==> config.mk <==
export PLATFORM = ihp-sg13g2
export DESIGN_NAME = game_flow_ctrl_flat
export DESIGN_NICKNAME = d
export VERILOG_FILES = /design/src/rtl/game_flow_ctrl_if.sv /design/src/rtl/game_flow_ctrl.sv /design/src/flat_wrapper.sv
export SDC_FILE = /design/constraint.sdc
export NUM_CORES = 1
export LEC_CHECK = 0
export BUFFER_PORTS_ARGS = -buffer_cell sg13g2_buf_2
export CAP_MARGIN = 20
export CORE_MARGIN = 24
export CORE_UTILIZATION = 62
export CTS_BUF_LIST = sg13g2_buf_16
export DETAILED_ROUTE_END_ITERATION = 10
export GPL_ROUTABILITY_DRIVEN = 0
export PLACE_DENSITY = 0.92
export SETUP_SLACK_MARGIN = 0.2
export SYNTH_ARGS = -nofsm -noshare
export SYNTH_HDL_FRONTEND = slang
export SYNTH_SLANG_ARGS = --single-unit
==> constraint.sdc <==
create_clock -name clk -period 3.6 [get_ports clk]
set_input_delay 0.72 -clock clk [delete_from_list [all_inputs] [get_ports clk]]
set_output_delay 0.72 -clock clk [all_outputs]
set_load 0.005 [all_outputs]
==> src/rtl/game_flow_ctrl_if.sv <==
// Event and status bundle between the game sequencer and the rest of the Pac-Man datapath.
// Event pulses and keys flow toward the sequencer; state and counters flow back.
interface game_flow_ctrl_if;
  logic       startOfFrame;
  logic       start_key;
  logic       pause_key;
  logic       ghost_hit;
  logic       pellet_eaten;
  logic       playGame;
  logic       actors_restart;
  logic [2:0] lives;
  logic [3:0] level;
  logic [8:0] pellets_left;
  logic [2:0] game_state;

  modport master (
    output startOfFrame, start_key, pause_key, ghost_hit, pellet_eaten,
    input  playGame, actors_restart, lives, level, pellets_left, game_state
  );

  modport slave (
    input  startOfFrame, start_key, pause_key, ghost_hit, pellet_eaten,
    output playGame, actors_restart, lives, level, pellets_left, game_state
  );
endinterface

==> src/rtl/game_flow_ctrl.sv <==
// Pac-Man game sequencer: state machine, lives/level/pellet tracking, mover enable and restart pulse.
// Optional pause support is compiled in with GAME_PAUSE_EN.
module game_flow_ctrl #(
  parameter int LIVES_INIT    = 3,
  parameter int READY_FRAMES  = 60,
  parameter int DEATH_FRAMES  = 45,
  parameter int CLEAR_FRAMES  = 60,
  parameter int PELLETS_TOTAL = 240
) (
  input logic              clk,
  input logic              reset,
  game_flow_ctrl_if.slave  bus
);

  typedef enum logic [2:0] {
    ST_ATTRACT = 3'd0,
    ST_READY   = 3'd1,
    ST_PLAY    = 3'd2,
    ST_DYING   = 3'd3,
    ST_CLEAR   = 3'd4,
    ST_OVER    = 3'd5,
    ST_PAUSED  = 3'd6
  } state_e;

  localparam logic [15:0] READY_LAST   = 16'(READY_FRAMES - 1);
  localparam logic [15:0] DEATH_LAST   = 16'(DEATH_FRAMES - 1);
  localparam logic [15:0] CLEAR_LAST   = 16'(CLEAR_FRAMES - 1);
  localparam logic [8:0]  PELLETS_LOAD = 9'(PELLETS_TOTAL);
  localparam logic [2:0]  LIVES_LOAD   = 3'(LIVES_INIT);

  state_e      state_q;
  logic [15:0] frame_q;
  logic [2:0]  lives_q;
  logic [3:0]  level_q;
  logic [8:0]  pellets_q;
  logic        play_q;
  logic        restart_q;

  // The arm bit keeps a key held through reset from looking like a fresh press.
  logic start_cur_q, start_prev_q, start_arm_q;
  logic start_rise;
  assign start_rise = start_cur_q & ~start_prev_q & start_arm_q;

`ifdef GAME_PAUSE_EN
  logic pause_cur_q, pause_prev_q, pause_arm_q;
  logic pause_rise;
  assign pause_rise = pause_cur_q & ~pause_prev_q & pause_arm_q;
`endif

  logic final_pellet;
  assign final_pellet = bus.pellet_eaten && (pellets_q == 9'd1);

  always_ff @(posedge clk) begin
    if (reset) begin
      state_q      <= ST_ATTRACT;
      frame_q      <= '0;
      lives_q      <= '0;
      level_q      <= '0;
      pellets_q    <= '0;
      play_q       <= 1'b0;
      restart_q    <= 1'b0;
      start_cur_q  <= 1'b0;
      start_prev_q <= 1'b0;
      start_arm_q  <= 1'b0;
`ifdef GAME_PAUSE_EN
      pause_cur_q  <= 1'b0;
      pause_prev_q <= 1'b0;
      pause_arm_q  <= 1'b0;
`endif
    end else begin
      start_cur_q  <= bus.start_key;
      start_prev_q <= start_cur_q;
      if (!bus.start_key) start_arm_q <= 1'b1;
`ifdef GAME_PAUSE_EN
      pause_cur_q  <= bus.pause_key;
      pause_prev_q <= pause_cur_q;
      if (!bus.pause_key) pause_arm_q <= 1'b1;
`endif
      restart_q <= 1'b0;
      play_q    <= (state_q == ST_PLAY);

      case (state_q)
        ST_ATTRACT: begin
          if (start_rise) begin
            lives_q   <= LIVES_LOAD;
            level_q   <= 4'd1;
            pellets_q <= PELLETS_LOAD;
            state_q   <= ST_READY;
            frame_q   <= '0;
            restart_q <= 1'b1;
          end
        end
        ST_READY: begin
          if (bus.startOfFrame) begin
            if (frame_q == READY_LAST) begin
              state_q <= ST_PLAY;
              frame_q <= '0;
            end else begin
              frame_q <= frame_q + 16'd1;
            end
          end
        end
        ST_PLAY: begin
          if (bus.pellet_eaten && pellets_q != 9'd0) pellets_q <= pellets_q - 9'd1;
          // The last pellet outranks a same-cycle ghost hit.
          if (final_pellet) begin
            state_q <= ST_CLEAR;
            frame_q <= '0;
          end else if (bus.ghost_hit) begin
            if (lives_q != 3'd0) lives_q <= lives_q - 3'd1;
            state_q <= ST_DYING;
            frame_q <= '0;
          end
`ifdef GAME_PAUSE_EN
          else if (pause_rise) begin
            state_q <= ST_PAUSED;
            frame_q <= '0;
          end
`endif
        end
        ST_DYING: begin
          if (bus.startOfFrame) begin
            if (frame_q == DEATH_LAST) begin
              frame_q <= '0;
              if (lives_q == 3'd0) begin
                state_q <= ST_OVER;
              end else begin
                state_q   <= ST_READY;
                restart_q <= 1'b1;
              end
            end else begin
              frame_q <= frame_q + 16'd1;
            end
          end
        end
        ST_CLEAR: begin
          if (bus.startOfFrame) begin
            if (frame_q == CLEAR_LAST) begin
              if (level_q != 4'd15) level_q <= level_q + 4'd1;
              pellets_q <= PELLETS_LOAD;
              state_q   <= ST_READY;
              frame_q   <= '0;
              restart_q <= 1'b1;
            end else begin
              frame_q <= frame_q + 16'd1;
            end
          end
        end
        ST_OVER: begin
          if (start_rise) begin
            state_q <= ST_ATTRACT;
            frame_q <= '0;
          end
        end
`ifdef GAME_PAUSE_EN
        ST_PAUSED: begin
          if (pause_rise) begin
            state_q <= ST_PLAY;
            frame_q <= '0;
          end
        end
`endif
        default: begin
          state_q <= ST_ATTRACT;
          frame_q <= '0;
        end
      endcase
    end
  end

  assign bus.playGame       = play_q;
  assign bus.actors_restart = restart_q;
  assign bus.lives          = lives_q;
  assign bus.level          = level_q;
  assign bus.pellets_left   = pellets_q;
  assign bus.game_state     = state_q;

endmodule

==> src/flat_wrapper.sv <==
// flat-port wrapper written by rule: the top's interface ports become plain ports
module game_flow_ctrl_flat 
#(
  parameter int LIVES_INIT    = 3,
  parameter int READY_FRAMES  = 60,
  parameter int DEATH_FRAMES  = 45,
  parameter int CLEAR_FRAMES  = 60,
  parameter int PELLETS_TOTAL = 240
)
  (clk, reset, bus_startOfFrame, bus_start_key, bus_pause_key, bus_ghost_hit, bus_pellet_eaten, bus_playGame, bus_actors_restart, bus_lives, bus_level, bus_pellets_left, bus_game_state);
  game_flow_ctrl_if bus_i ();
  input logic clk;
  input logic reset;
  input wire logic [$bits(bus_i.startOfFrame)-1:0] bus_startOfFrame;
  input wire logic [$bits(bus_i.start_key)-1:0] bus_start_key;
  input wire logic [$bits(bus_i.pause_key)-1:0] bus_pause_key;
  input wire logic [$bits(bus_i.ghost_hit)-1:0] bus_ghost_hit;
  input wire logic [$bits(bus_i.pellet_eaten)-1:0] bus_pellet_eaten;
  output wire logic [$bits(bus_i.playGame)-1:0] bus_playGame;
  output wire logic [$bits(bus_i.actors_restart)-1:0] bus_actors_restart;
  output wire logic [$bits(bus_i.lives)-1:0] bus_lives;
  output wire logic [$bits(bus_i.level)-1:0] bus_level;
  output wire logic [$bits(bus_i.pellets_left)-1:0] bus_pellets_left;
  output wire logic [$bits(bus_i.game_state)-1:0] bus_game_state;
  assign bus_i.startOfFrame = bus_startOfFrame;
  assign bus_i.start_key = bus_start_key;
  assign bus_i.pause_key = bus_pause_key;
  assign bus_i.ghost_hit = bus_ghost_hit;
  assign bus_i.pellet_eaten = bus_pellet_eaten;
  assign bus_playGame = bus_i.playGame;
  assign bus_actors_restart = bus_i.actors_restart;
  assign bus_lives = bus_i.lives;
  assign bus_level = bus_i.level;
  assign bus_pellets_left = bus_i.pellets_left;
  assign bus_game_state = bus_i.game_state;
  game_flow_ctrl #(.LIVES_INIT(LIVES_INIT), .READY_FRAMES(READY_FRAMES), .DEATH_FRAMES(DEATH_FRAMES), .CLEAR_FRAMES(CLEAR_FRAMES), .PELLETS_TOTAL(PELLETS_TOTAL)) u_core (.clk(clk), .reset(reset), .bus(bus_i));
endmodule
### After elaboration in Yosys (flattened, before gate mapping)

Index checks and enable logic that the tools add are counted.
W data, S select, Z words.

| cells by class | value |
|---|---|
| $add $sub $neg | 4 |
| bitwise gates (word level) | 3 |
| reduce and logical (&&, ||, !) cells | 16 |
| mux-type cells | 42 |
| equality and inequality tests | 25 |

Operators with widths:

| operator | number |
|---|---|
| $mux W16 | 7 |
| $pmux W16 S4 | 1 |
| $mux W3 | 15 |
| $mux W9 | 4 |
| $eq A16 B6 Y1 const B | 2 |
| $pmux W9 S3 | 1 |
| $pmux W3 S6 | 1 |
| $add A16 B1 Y16 const B | 1 |
| $mux W4 | 4 |
| $ne A2 B1 Y1 const B | 8 |
| $reduce_and A5 Y1 | 3 |
| $ne A2 B2 Y1 const B | 7 |
| $eq A9 B1 Y1 const B | 1 |
| $reduce_and A9 Y1 | 1 |
| $reduce_bool A9 Y1 | 1 |
| $sub A9 B1 Y9 const B | 1 |
| $pmux W4 S2 | 1 |
| $eq A3 B2 Y1 const B | 2 |
| $eq A3 B3 Y1 const B | 2 |
| $logic_not A3 Y1 | 2 |
| $mux W1 | 6 |
| $pmux W3 S2 | 1 |
| $reduce_bool A3 Y1 | 2 |
| $add A4 B1 Y4 const B | 1 |
| 11 further kinds | 15 |

| storage, ports and cells | value |
|---|---|
| register bits after elaboration | 40 |
| logic and storage cells | 100 |

### Longest topological paths before layout

Gate-level depths: netlist of the first run.

| depth | value |
|---|---|
| word-level depth | 5 |
| gate-level depth with buffers | 8 |
| depth with buffers taken out | 6 |

### Least setup slack after synthesis of the first run

No wires, ideal clock.

| timing | value |
|---|---|
| path kind | input -> register |
| from | in bus_pellet_eaten |
| to | reg u_core.frame_q[5] |
| stages | 6 |
| arrival | 1525 ps |
| path buffers | 1 |
| path slack | 1949 ps |
| cells stage by stage | nand4_1 a221oi_1 buf_1 and4_1 o21ai_1 a21oi_1 |

| between the ends | value |
|---|---|
| longest elaborated chain between the ends | 3 |
| elaborated cells on any way between the ends | 5 |
| classes of those cells | 1 x eq/ne; 2 x mux; 2 x reduce/logical |

Ends and longest elaborated chain:

| element | RTL line | text |
|---|---|---|
| start, declared | flat_wrapper.sv:18 | `input wire logic [$bits(bus_i.pellet_eaten)-1:0] bus_pellet_eaten;` |
| $logic_and A1 B1 Y1 (*) | game_flow_ctrl.sv:51 | `assign final_pellet = bus.pellet_eaten && (pellets_q == 9'd1);` |
| $ne A3 B2 Y1 (no line) / $mux W16 (equally long branches) | - |  |
| $reduce_and A4 Y1 (no line) / $pmux W16 S4 (equally long branches) | - |  |
| end signal, assigned | game_flow_ctrl.sv:99 | `frame_q <= frame_q + 16'd1;` |
| end signal, assigned | game_flow_ctrl.sv:132 | `frame_q <= frame_q + 16'd1;` |
| end signal, assigned | game_flow_ctrl.sv:145 | `frame_q <= frame_q + 16'd1;` |
| end, declared | game_flow_ctrl.sv:32 | `logic [15:0] frame_q;` |

Every way passes the cells marked *; elsewhere a longest branch is shown, timed or not.
A chain may end at the register's enable or synchronous reset.

### Worst setup path in the final report of the first run

| timing | value |
|---|---|
| from | in bus_pellet_eaten |
| to | reg u_core.frame_q[13] |

Same word-level chain as after synthesis.

==> flow_metrics.env, run 1 <==
export IMPL_fmax_mhz=459
export IMPL_gr_usage_metal3=0.101
export IMPL_die_h_um=132
export IMPL_peakVddDrop_v=0.00228
export IMPL_skew_ns=0.00369
export IMPL_p_leak_uw=0.118
export IMPL_crit_type="in2reg"
export IMPL_path_max_fanout=8
export IMPL_drv_fanout=0
export IMPL_yosysWarnings=1
export IMPL_routed_wl_mm=8.32
export IMPL_crit_path_max_incr_delay_ns=0.44
export IMPL_grt_pass1_vias=2209
export IMPL_period_share=0.606
export IMPL_cts_tree="done"
export IMPL_rsz0062_at_grt="no"
export IMPL_whs_path_depth=1
export IMPL_synth_xor_area_frac=0.0366
export IMPL_seqCellArea_um2=1960
export IMPL_cts_setup_buffers=0
export IMPL_syn_cell_area_um2=4370
export IMPL_run_status="finished, final reports clean"
export IMPL_antenna_cells=0
export IMPL_numClockSinks=40
export IMPL_top_usage_layer="Metal2"
export IMPL_vias_per_cell=6.21
export IMPL_clk_pin_slew_ns=0.02
export IMPL_drcViolationCount=0
export IMPL_fillers=274
export IMPL_start_util=0.658
export IMPL_grt_total_usage=0.0686
export IMPL_grt_max_degree=9
export IMPL_cp_data_required_time_ns=3.64
export IMPL_reg2reg_depth=8
export IMPL_synth_comb_area_leader="simple AND/OR/NAND/NOR gates"
export IMPL_pin_count=28
export IMPL_antenna_found_initial=0
export IMPL_holdWs_ns=0.273
export IMPL_drtIter0Drc=163
export IMPL_crit_chain="buf_2 -> nand4_1 -> a221oi_1 -> buf_1 -> buf_1 -> nand4_1 -> xor2_1 -> nor2_1"
export IMPL_cp_arrival_ns=2.22
export IMPL_core_rowCount=21
export IMPL_setup_viol=0
export IMPL_die_area_um2=17400
export IMPL_wl_per_cell_um=22.5
export IMPL_fin_crit_ns=2.18
export IMPL_metal2_usage=0.184
export IMPL_multiInputGateArea_um2=2180
export IMPL_yosysSeqAreaShare=0.449
export IMPL_cp_start_kind="input port"
export IMPL_endpoint_kind="flip-flop"
export IMPL_cts_inserted_buffers=9
export IMPL_die_x_um=132
export IMPL_hold_viol_final=0
export IMPL_hp_class="reg2reg"
export IMPL_tapCellCount=0
export IMPL_cts_resized=0
export IMPL_core_area_um2=6630
export IMPL_synth_cells=297
export IMPL_io_buffers=26
export IMPL_drtPass1Iterations=4
export IMPL_final_nets=378
export IMPL_grt_overflow=0
export IMPL_synth_simple_area_share=0.321
export IMPL_drive_above_1_share=0.103
export IMPL_slew_headroom=0.822
export IMPL_synth_avg_cell_area_um2=14.7
export IMPL_ys_seq_elements=40
export IMPL_fin_setup_tns_ns=0
export IMPL_h_tree_depth=3
export IMPL_maxSlewViolCount=0
export IMPL_holdBufCountCts=0
export IMPL_final_cell_mix="dfrbpq_1, tiehi, nor2_1"
export IMPL_cap_viol_max_count=0
export IMPL_hpwlAfterDp_mm=6.06
export IMPL_insertion_delay_ns=0.16
export IMPL_cts_root_buf="buf_16"
export IMPL_ys_types=28
export IMPL_powerDensity_nw_per_um2=249
export IMPL_worst_pin_slew_ns=0.446
export IMPL_slowest_stage="a221oi_1"
export IMPL_gr_usage_metal4=0
export IMPL_num_vias=2290
export IMPL_clockBufferDepth=2
export IMPL_drt_antenna_violating_nets=0
export IMPL_grt_pass1_wl_mm=13.7
export IMPL_areaGrowthSynthToFinish_pct=20.9
export IMPL_synthMuxAreaShare=0.0125
export IMPL_synth_compound_area_share=0.129
## final cells by class
type | count | area share
repair buffers | 39 | 0.0626
clock buffers | 9 | 0.0774
tie cells | 40 | 0.0550
inverters | 20 | 0.0206
multi-input cells | 221 | 0.413
flip-flops and latches | 40 | 0.371
## through the flow
stage | power, uW | area (um2) | std cells | setup slack [ns] | utilization
final | 1310 | 5280 | 369 | 1.42 | 0.796
after detailed placement | 808 | 4870 | 360 | 1.25 | 0.734
after CTS | 1310 | 5280 | 369 | 1.42 | 0.796
after floorplan | 764 | 4650 | 336 | 1.95 | -
after global placement | 803 | 4870 | 360 | 1.28 | 0.734
after global routing | 1360 | 5280 | 369 | 1.20 | 0.796
## synth_stat cells (all sizes together)
library cell,number,area share
dfrbpq,40,0.45
nor2,29,0.048
a21oi,24,0.050
nor3,24,0.050
nand2,22,0.037
inv,20,0.025
o21ai,20,0.042
buf,15,0.025
nand3,15,0.031
nand4,11,0.027
nand2b,10,0.021
nor2b,10,0.021
xor2,9,0.030
nor4,7,0.025
a21o,5,0.015
and3,5,0.015
a221oi,4,0.013
a22oi,4,0.0099
and2,4,0.0083
and4,4,0.013
mux2,3,0.012
nand3b,3,0.0087
or2,3,0.0062
or4,3,0.010
xnor2,2,0.0067
tiehi,1,0.0017
## critical path: cells and delay by family
family / cells / cell delay, ns
AOI/OAI and AO/OA: 1 / 0.44
buffers and inverters: 3 / 0.53
xor gates and xnor gates: 1 / 0.13
and+or+nand+nor: 3 / 0.40
## kinds of logic after synthesis
kind of cell / count (synthesis)
compound gates: 57
xor+xnor: 11
buf+inv: 35
flops: 40
mux: 3
other cells: 1
simple gates: 150
## state kept, by name (all words and copies together) (netlist names)
signal / count
u_core.bus.actors_restart: 1
u_core.bus.game_state: 3
u_core.bus.level: 4
u_core.bus.lives: 3
u_core.bus.pellets_left: 9
u_core.bus.playGame: 1
u_core.frame_q: 16
u_core.start_arm_q: 1
u_core.start_cur_q: 1
u_core.start_prev_q: 1
## layer usage
| metal | up-vias | routed length (um) |
|---|---|---|
| Metal3 | 83 | 3550 |
| Metal1 | 1180 | - |
| Metal5 | - | 0 |
| Metal4 | 0 | 430 |
| Metal2 | 1027 | 4340 |
## report_power, final
part           switching [uW]  internal (uW)
combinational             104           60.3
sequential               13.7            630
clock                     142            362
total                     259           1050
## final timing paths
check                   endpoint                        from  slack, ns
max           u_core.frame_q[13]            bus_pellet_eaten       1.42
min          u_core.start_prev_q          u_core.start_cur_q       0.27
max reg2reg   u_core.frame_q[13]  u_core.bus.pellets_left[3]       1.56
min reg2reg  u_core.start_prev_q          u_core.start_cur_q       0.27
Power figures use the tool's default switching activity.
==> run 2: changes to the inputs <==
--- a/config.mk
+++ b/config.mk
@@ -5,14 +5,15 @@
 export SDC_FILE = /design/constraint.sdc
 export NUM_CORES = 1
 export LEC_CHECK = 0
+export ABC_AREA = 1
 export BUFFER_PORTS_ARGS = -buffer_cell sg13g2_buf_2
 export CAP_MARGIN = 20
 export CORE_MARGIN = 24
-export CORE_UTILIZATION = 62
+export CORE_UTILIZATION = 58
 export CTS_BUF_LIST = sg13g2_buf_16
 export DETAILED_ROUTE_END_ITERATION = 10
 export GPL_ROUTABILITY_DRIVEN = 0
-export PLACE_DENSITY = 0.92
+export PLACE_DENSITY = 0.88
 export SETUP_SLACK_MARGIN = 0.2
 export SYNTH_ARGS = -nofsm -noshare
 export SYNTH_HDL_FRONTEND = slang
==> constraint.sdc (replaced) <==
create_clock -name clk -period 2.1 [get_ports clk]
set_input_delay 0.42 -clock clk [delete_from_list [all_inputs] [get_ports clk]]
set_output_delay 0.42 -clock clk [all_outputs]
set_load 0.005 [all_outputs]
==> flow_metrics.env, run 2 <==
export IMPL_ff2ff_setup_slack_ns=0.61
export IMPL_p_sw_uw=695
export IMPL_crit_path_max_incr_delay_ns=0.23
export IMPL_grt_overflow=0
export IMPL_cp_arrival_ns=1.52
export IMPL_synth_top_cell_area_share=0.475
export IMPL_post_dp_cell_area_um2=4660
export IMPL_areaGrowthSynthToFinish_pct=22.7
export IMPL_run_status="finished, final reports clean"
export IMPL_pwr_share_comb=0.230
export IMPL_core_area_um2=6670
export IMPL_grt_pass1_wl_mm=12.4
export IMPL_slew_headroom=0.913
export IMPL_h_tree_depth=3
export IMPL_powerDensity_nw_per_um2=536
export IMPL_maxSlewViolCount=0
export IMPL_cts_tree="done"
export IMPL_cp_start_kind="flip-flop"
export IMPL_synth_avg_cell_area_um2=14.5
export IMPL_antenna_cells=0
export IMPL_fmax_mhz=673
export IMPL_setup_viol=0
export IMPL_r2r_end="u_core.bus.pellets_left[7]"
export IMPL_p_int_uw=2020
export IMPL_cts_resized=0
export IMPL_insertion_delay_ns=0.16
export IMPL_routed_wl_mm=7.50
export IMPL_fin_setup_tns_ns=0
export IMPL_drt_antenna_violating_nets=0
export IMPL_fin_crit_ns=1.49
export IMPL_cap_viol_max_count=0
export IMPL_switching_share=0.256
export IMPL_cts_setup_buffers=0
export IMPL_p_leak_uw=0.128
export IMPL_io_buffers=26
export IMPL_peakVddDrop_v=0.00749
export IMPL_drcViolationCount=0
export IMPL_crit_chain="inv_2 -> nand3_1 -> nor2_2 -> nand4_1 -> nand2_2 -> nand2_2 -> nor2_2 -> inv_4 -> buf_1 -> a21o_1 -> a21oi_1"
export IMPL_metal2_usage=0.176
export IMPL_yosysTopAreaCell="dfrbpq_1"
export IMPL_synth_cells=285
export IMPL_final_nets=370
export IMPL_wl_per_cell_um=20.8
export IMPL_gr_usage_metal3=0.0871
export IMPL_cp_data_required_time_ns=2.13
export IMPL_drtIter0Drc=139
export IMPL_yosysSeqAreaShare=0.475
export IMPL_drive_above_1_share=0.224
export IMPL_syn_cell_area_um2=4130
export IMPL_hold_viol_final=0
export IMPL_slowest_stage="dfrbpq_1"
export IMPL_grt_total_usage=0.0631
export IMPL_ys_types=29
export IMPL_clockBufferDepth=2
export IMPL_grt_pass1_vias=2069
export IMPL_synth_area_leaders="dfrbpq_1, a21oi_1, nand2_1"
export IMPL_p_clk_frac=0.317
export IMPL_whs_endpoint="u_core.bus.lives[2]"
export IMPL_cts_root_buf="buf_16"
export IMPL_ys_seq_elements=40
export IMPL_postLayoutCellArea_um2=5060
export IMPL_gr_usage_metal4=0
export IMPL_drtPass1Iterations=4
export IMPL_core_rowCount=21
export IMPL_antenna_found_initial=0
export IMPL_grt_max_degree=9
export IMPL_worst_pin_slew_ns=0.219
export IMPL_cts_inserted_buffers=9
export IMPL_rsz0062_at_grt="no"
export IMPL_numClockSinks=40
export IMPL_hold_start="u_core.bus.lives[2]"
export IMPL_largest_reg_flops=16
export IMPL_path_max_fanout=7
export IMPL_die_x_um=132
export IMPL_hpwlAfterDp_mm=5.83
export IMPL_whs_path_depth=1
export IMPL_hp_class="reg2reg"
export IMPL_reg2reg_depth=11
export IMPL_r2r_start="u_core.frame_q[12]"
export IMPL_clk_pin_slew_ns=0.02
export IMPL_num_vias=2056
export IMPL_crit_type="reg2reg"
export IMPL_vias_per_cell=5.70
export IMPL_synth_flop_cell="dfrbpq_1"
export IMPL_synthTopCellsByCount="dfrbpq_1, a21oi_1, inv_1"
export IMPL_pin_count=28
export IMPL_largest_register="u_core.frame_q"
export IMPL_p_seq_frac=0.454
export IMPL_start_util=0.619
export IMPL_endpoint_kind="flip-flop"
export IMPL_skew_ns=0.00392
export IMPL_die_area_um2=17500
export IMPL_drv_fanout=0
export IMPL_tapCellCount=0
export IMPL_final_cell_mix="dfrbpq_1, tiehi, inv_1, a21oi_1, nand2_1"
export IMPL_yosysMostFrequentCell="dfrbpq_1"
export IMPL_top_usage_layer="Metal2"
export IMPL_holdBufCountCts=0
export IMPL_die_h_um=132
export IMPL_yosysWarnings=1
export IMPL_period_share=0.708
run 2: changes by cell type after synthesis, moves of 5 or more:
cell and delta:
a21oi_1 +7, a21oi_2 +5, buf_1 -11, nand2_1 +6
xor2_1 -9, nand4_1 -8, nor2b_1 -6, inv_2 +12
inv_1 +11, nand2_2 +7, nor2_2 +14, nor3_1 -10
run 2: final cells by class:
cell class	count	area, um2
fill	316	1600
clock buffer	9	408
tie	40	290
inverter	45	278
multi-input combinational	194	1840
timing repair buffer	33	287
sequential	40	1960
run 2: worst max path at each step:
stage,from,end,slack (ns),depth (start not counted)
after detailed placement,bus_pellet_eaten,u_core.frame_q[4],0.54,9
after global placement,bus_pellet_eaten,u_core.frame_q[4],0.56,9
after floorplan,bus_pellet_eaten,u_core.frame_q[15],0.82,9
after CTS,u_core.frame_q[12],u_core.bus.pellets_left[7],0.62,11
after global routing,u_core.bus.game_state[1],u_core.frame_q[2],0.49,9
final,u_core.frame_q[12],u_core.bus.pellets_left[7],0.61,11
run 2: per-layer routing:
layer | wire length (um) | vias up
Metal1 | - | 1082
Metal2 | 4140 | 906
Metal5 | 0 | -
Metal4 | 325 | 0
Metal3 | 3040 | 68
run 2: kinds of logic (layout without fill, tap and decap cells):
| logic type | Yosys count | after routing | share of synthesized area |
|---|---|---|---|
| compound gates | 61 | 61 | 0.149 |
| buf+inv | 50 | 87 | 0.0770 |
| flops | 40 | 40 | 0.475 |
| other cells | 1 | 40 | 0.00176 |
| simple gates | 133 | 133 | 0.298 |
run 2: worst max-delay path: cells and delay by family, from the launching register on:
kind / cells / cell delay, ns
compound gates: 2 / 0.22
buf+inv: 3 / 0.24
flops: 1 / 0.23
simple gates: 6 / 0.67
run 2: through the flow:
| stage | instances | setup WS, ns | power, uW | util | hold WS (ns) |
|---|---|---|---|---|---|
| 6_report | 361 | 0.614 | 2710 | 0.759 | 0.290 |
| 5_1_grt | 361 | 0.487 | 2840 | 0.759 | 0.307 |
| 2_1_floorplan | 324 | 0.816 | 1670 | - | 0.249 |
| 3_5_place_dp | 352 | 0.535 | 1850 | 0.698 | 0.284 |
| 3_3_place_gp | 352 | 0.558 | 1830 | 0.698 | 0.256 |
| 4_1_cts | 361 | 0.620 | 2720 | 0.759 | 0.290 |
run 2: power by group through the flow:
stage / sequential [uW] / combinational (uW) / clock, uW
floorplan: 1230 / 449 / 0
global placement: 1230 / 597 / 0
detailed placement: 1240 / 615 / 0
CTS: 1230 / 620 / 869
global route: 1240 / 702 / 898
finish: 1230 / 623 / 858
==> run 3: changes to the inputs <==
--- a/config.mk
+++ b/config.mk
@@ -9,11 +9,11 @@
 export BUFFER_PORTS_ARGS = -buffer_cell sg13g2_buf_2
 export CAP_MARGIN = 20
 export CORE_MARGIN = 24
-export CORE_UTILIZATION = 58
+export CORE_UTILIZATION = 53
 export CTS_BUF_LIST = sg13g2_buf_16
 export DETAILED_ROUTE_END_ITERATION = 10
 export GPL_ROUTABILITY_DRIVEN = 0
-export PLACE_DENSITY = 0.88
+export PLACE_DENSITY = 0.85
 export SETUP_SLACK_MARGIN = 0.2
 export SYNTH_ARGS = -nofsm -noshare
 export SYNTH_HDL_FRONTEND = slang
==> constraint.sdc (replaced) <==
create_clock -name clk -period 1.3 [get_ports clk]
set_input_delay 0.26 -clock clk [delete_from_list [all_inputs] [get_ports clk]]
set_output_delay 0.26 -clock clk [all_outputs]
set_load 0.005 [all_outputs]
==> flow_metrics.env, run 3 (same netlist as run 2, synthesis figures left out) <==
export IMPL_seqCellArea_um2=1990
export IMPL_cp_data_required_time_ns=1.32
export IMPL_antenna_cells=0
export IMPL_setup_viol=26
export IMPL_violations="negative setup slack"
export IMPL_core_area_um2=7300
export IMPL_h_tree_depth=3
export IMPL_start_util=0.565
export IMPL_placed_cells=364
export IMPL_place_ws_ns=-0.0398
export IMPL_hpwlAfterDp_mm=5.97
export IMPL_top_usage_layer="Metal2"
export IMPL_final_cells=457
export IMPL_areaGrowthSynthToFinish_pct=50.1
export IMPL_largest_register="u_core.frame_q"
export IMPL_fin_setup_tns_ns=-1.79
export IMPL_largest_reg_flops=16
export IMPL_crit_end="u_core.bus.level[0]"
export IMPL_hold_viol_final=0
export IMPL_cts_inserted_buffers=9
export IMPL_run_status="finished with violations"
export IMPL_cts_tree="done"
export IMPL_rsz0062_at_grt="yes"
export IMPL_multiInputGateArea_um2=2060
export IMPL_layout_commonest_cell="buf_1"
export IMPL_drtPass1Iterations=4
export IMPL_final_nets=459
export IMPL_drv_fanout=0
export IMPL_grt_max_degree=9
export IMPL_antenna_found_initial=0
export IMPL_skew_ns=0.00595
export IMPL_finalPower_uw=5340
export IMPL_cp_arrival_ns=1.45
export IMPL_numClockSinks=40
export IMPL_fmax_mhz=704
export IMPL_die_area_um2=18600
export IMPL_grt_pass1_vias=2385
export IMPL_powerDensity_nw_per_um2=862
export IMPL_crit_type="reg2reg"
export IMPL_drt_antenna_violating_nets=0
export IMPL_fin_crit_ns=1.42
export IMPL_worst_pin_slew_ns=0.238
export IMPL_setup_ws_ns=-0.121
export IMPL_num_vias=2649
export IMPL_maxSlewViolCount=0
export IMPL_drtIter0Drc=218
export IMPL_routed_wl_mm=11.3
export IMPL_path_max_fanout=4
export IMPL_final_cell_mix="buf_1, tiehi, buf_2"
export IMPL_wl_per_cell_um=24.8
export IMPL_clk_pin_slew_ns=0.02
export IMPL_die_h_um=136
export IMPL_cap_viol_max_count=0
export IMPL_slew_headroom=0.905
export IMPL_cts_root_buf="buf_16"
export IMPL_vias_per_cell=5.80
export IMPL_gr_usage_metal3=0.0985
export IMPL_peakVddDrop_v=0.00863
export IMPL_endpoint_kind="flip-flop"
export IMPL_grt_pass1_wl_mm=14.9
export IMPL_core_rowCount=22
export IMPL_reg2reg_depth=12
export IMPL_tapCellCount=0
export IMPL_period_share=1.09
export IMPL_metal2_usage=0.196
export IMPL_p_leak_uw=0.127
export IMPL_ff2ff_setup_slack_ns=-0.12
export IMPL_gr_usage_metal4=0.00912
export IMPL_die_x_um=136
export IMPL_hp_class="in2reg"
export IMPL_io_buffers=26
export IMPL_r2r_end="u_core.bus.level[0]"
export IMPL_grt_overflow=0
export IMPL_drcViolationCount=0
export IMPL_clockBufferDepth=2
export IMPL_fillers=237
export IMPL_insertion_delay_ns=0.16
export IMPL_grt_total_usage=0.0728
export IMPL_holdBufCountCts=0
export IMPL_r2r_start="u_core.frame_q[3]"
export IMPL_drive_above_1_share=0.372
export IMPL_startpoint="u_core.frame_q[3]"
export IMPL_pin_count=28
export IMPL_cp_start_kind="flip-flop"
==> run 3: metal layers <==
metal | vias up | wire length [um]
Metal2 | 1217 | 5970
Metal3 | 159 | 4190
Metal5 | - | 0
Metal1 | 1273 | -
Metal4 | 0 | 1170
==> run 3: area by class of cell <==
type	count	share of cell area
tie	40	0.0469
timing repair buffer	122	0.179
sequential	40	0.321
inverter	45	0.0481
clock buffer	9	0.0659
multi-input combinational	194	0.332
clock inverter	7	0.00615
==> run 3: how the worst min path moves through the flow <==
stage,slack [ns],startpoint,cells past startpoint,end
global route,0.25,bus_start_key,2,u_core.start_arm_q
floorplan,0.25,u_core.start_cur_q,2,u_core.start_prev_q
CTS,0.24,bus_start_key,2,u_core.start_arm_q
global placement,0.26,u_core.start_cur_q,2,u_core.start_prev_q
detailed placement,0.27,u_core.start_cur_q,2,u_core.start_prev_q
finish,0.25,bus_start_key,2,u_core.start_arm_q
==> run 3: through the flow <==
step	util	hold WS, ns	instance area (um2)
2_1_floorplan	-	0.249	4450
3_3_place_gp	0.655	0.261	4790
3_5_place_dp	0.655	0.270	4790
4_1_cts	0.781	0.235	5710
5_1_grt	0.848	0.250	6190
6_report	0.848	0.247	6190
==> run 3: power breakdown <==
group	internal (uW)	switching, uW
clock network	1020	431
logic	874	1020
registers	1900	100
total	3790	1550
==> run 3: timing repair <==
action	4_1_cts	5_1_grt
pin swaps	23	28
endpoints found under the setup margin	35	36
gates resized for setup	34	47
setup buffers	44	33
gates cloned	0	0
==> run 3: critical path, cell delays in order (launching register included) <==
cell and delay, ns:
dfrbpq_1 0.19, inv_2 0.06, nor4_2 0.18, nand4_1 0.17, buf_1 0.11, nand2_2 0.05, buf_1 0.09, nand2_2 0.07
nor2_2 0.11, inv_2 0.06, a21oi_2 0.06, a21oi_1 0.04, nor2_1 0.09
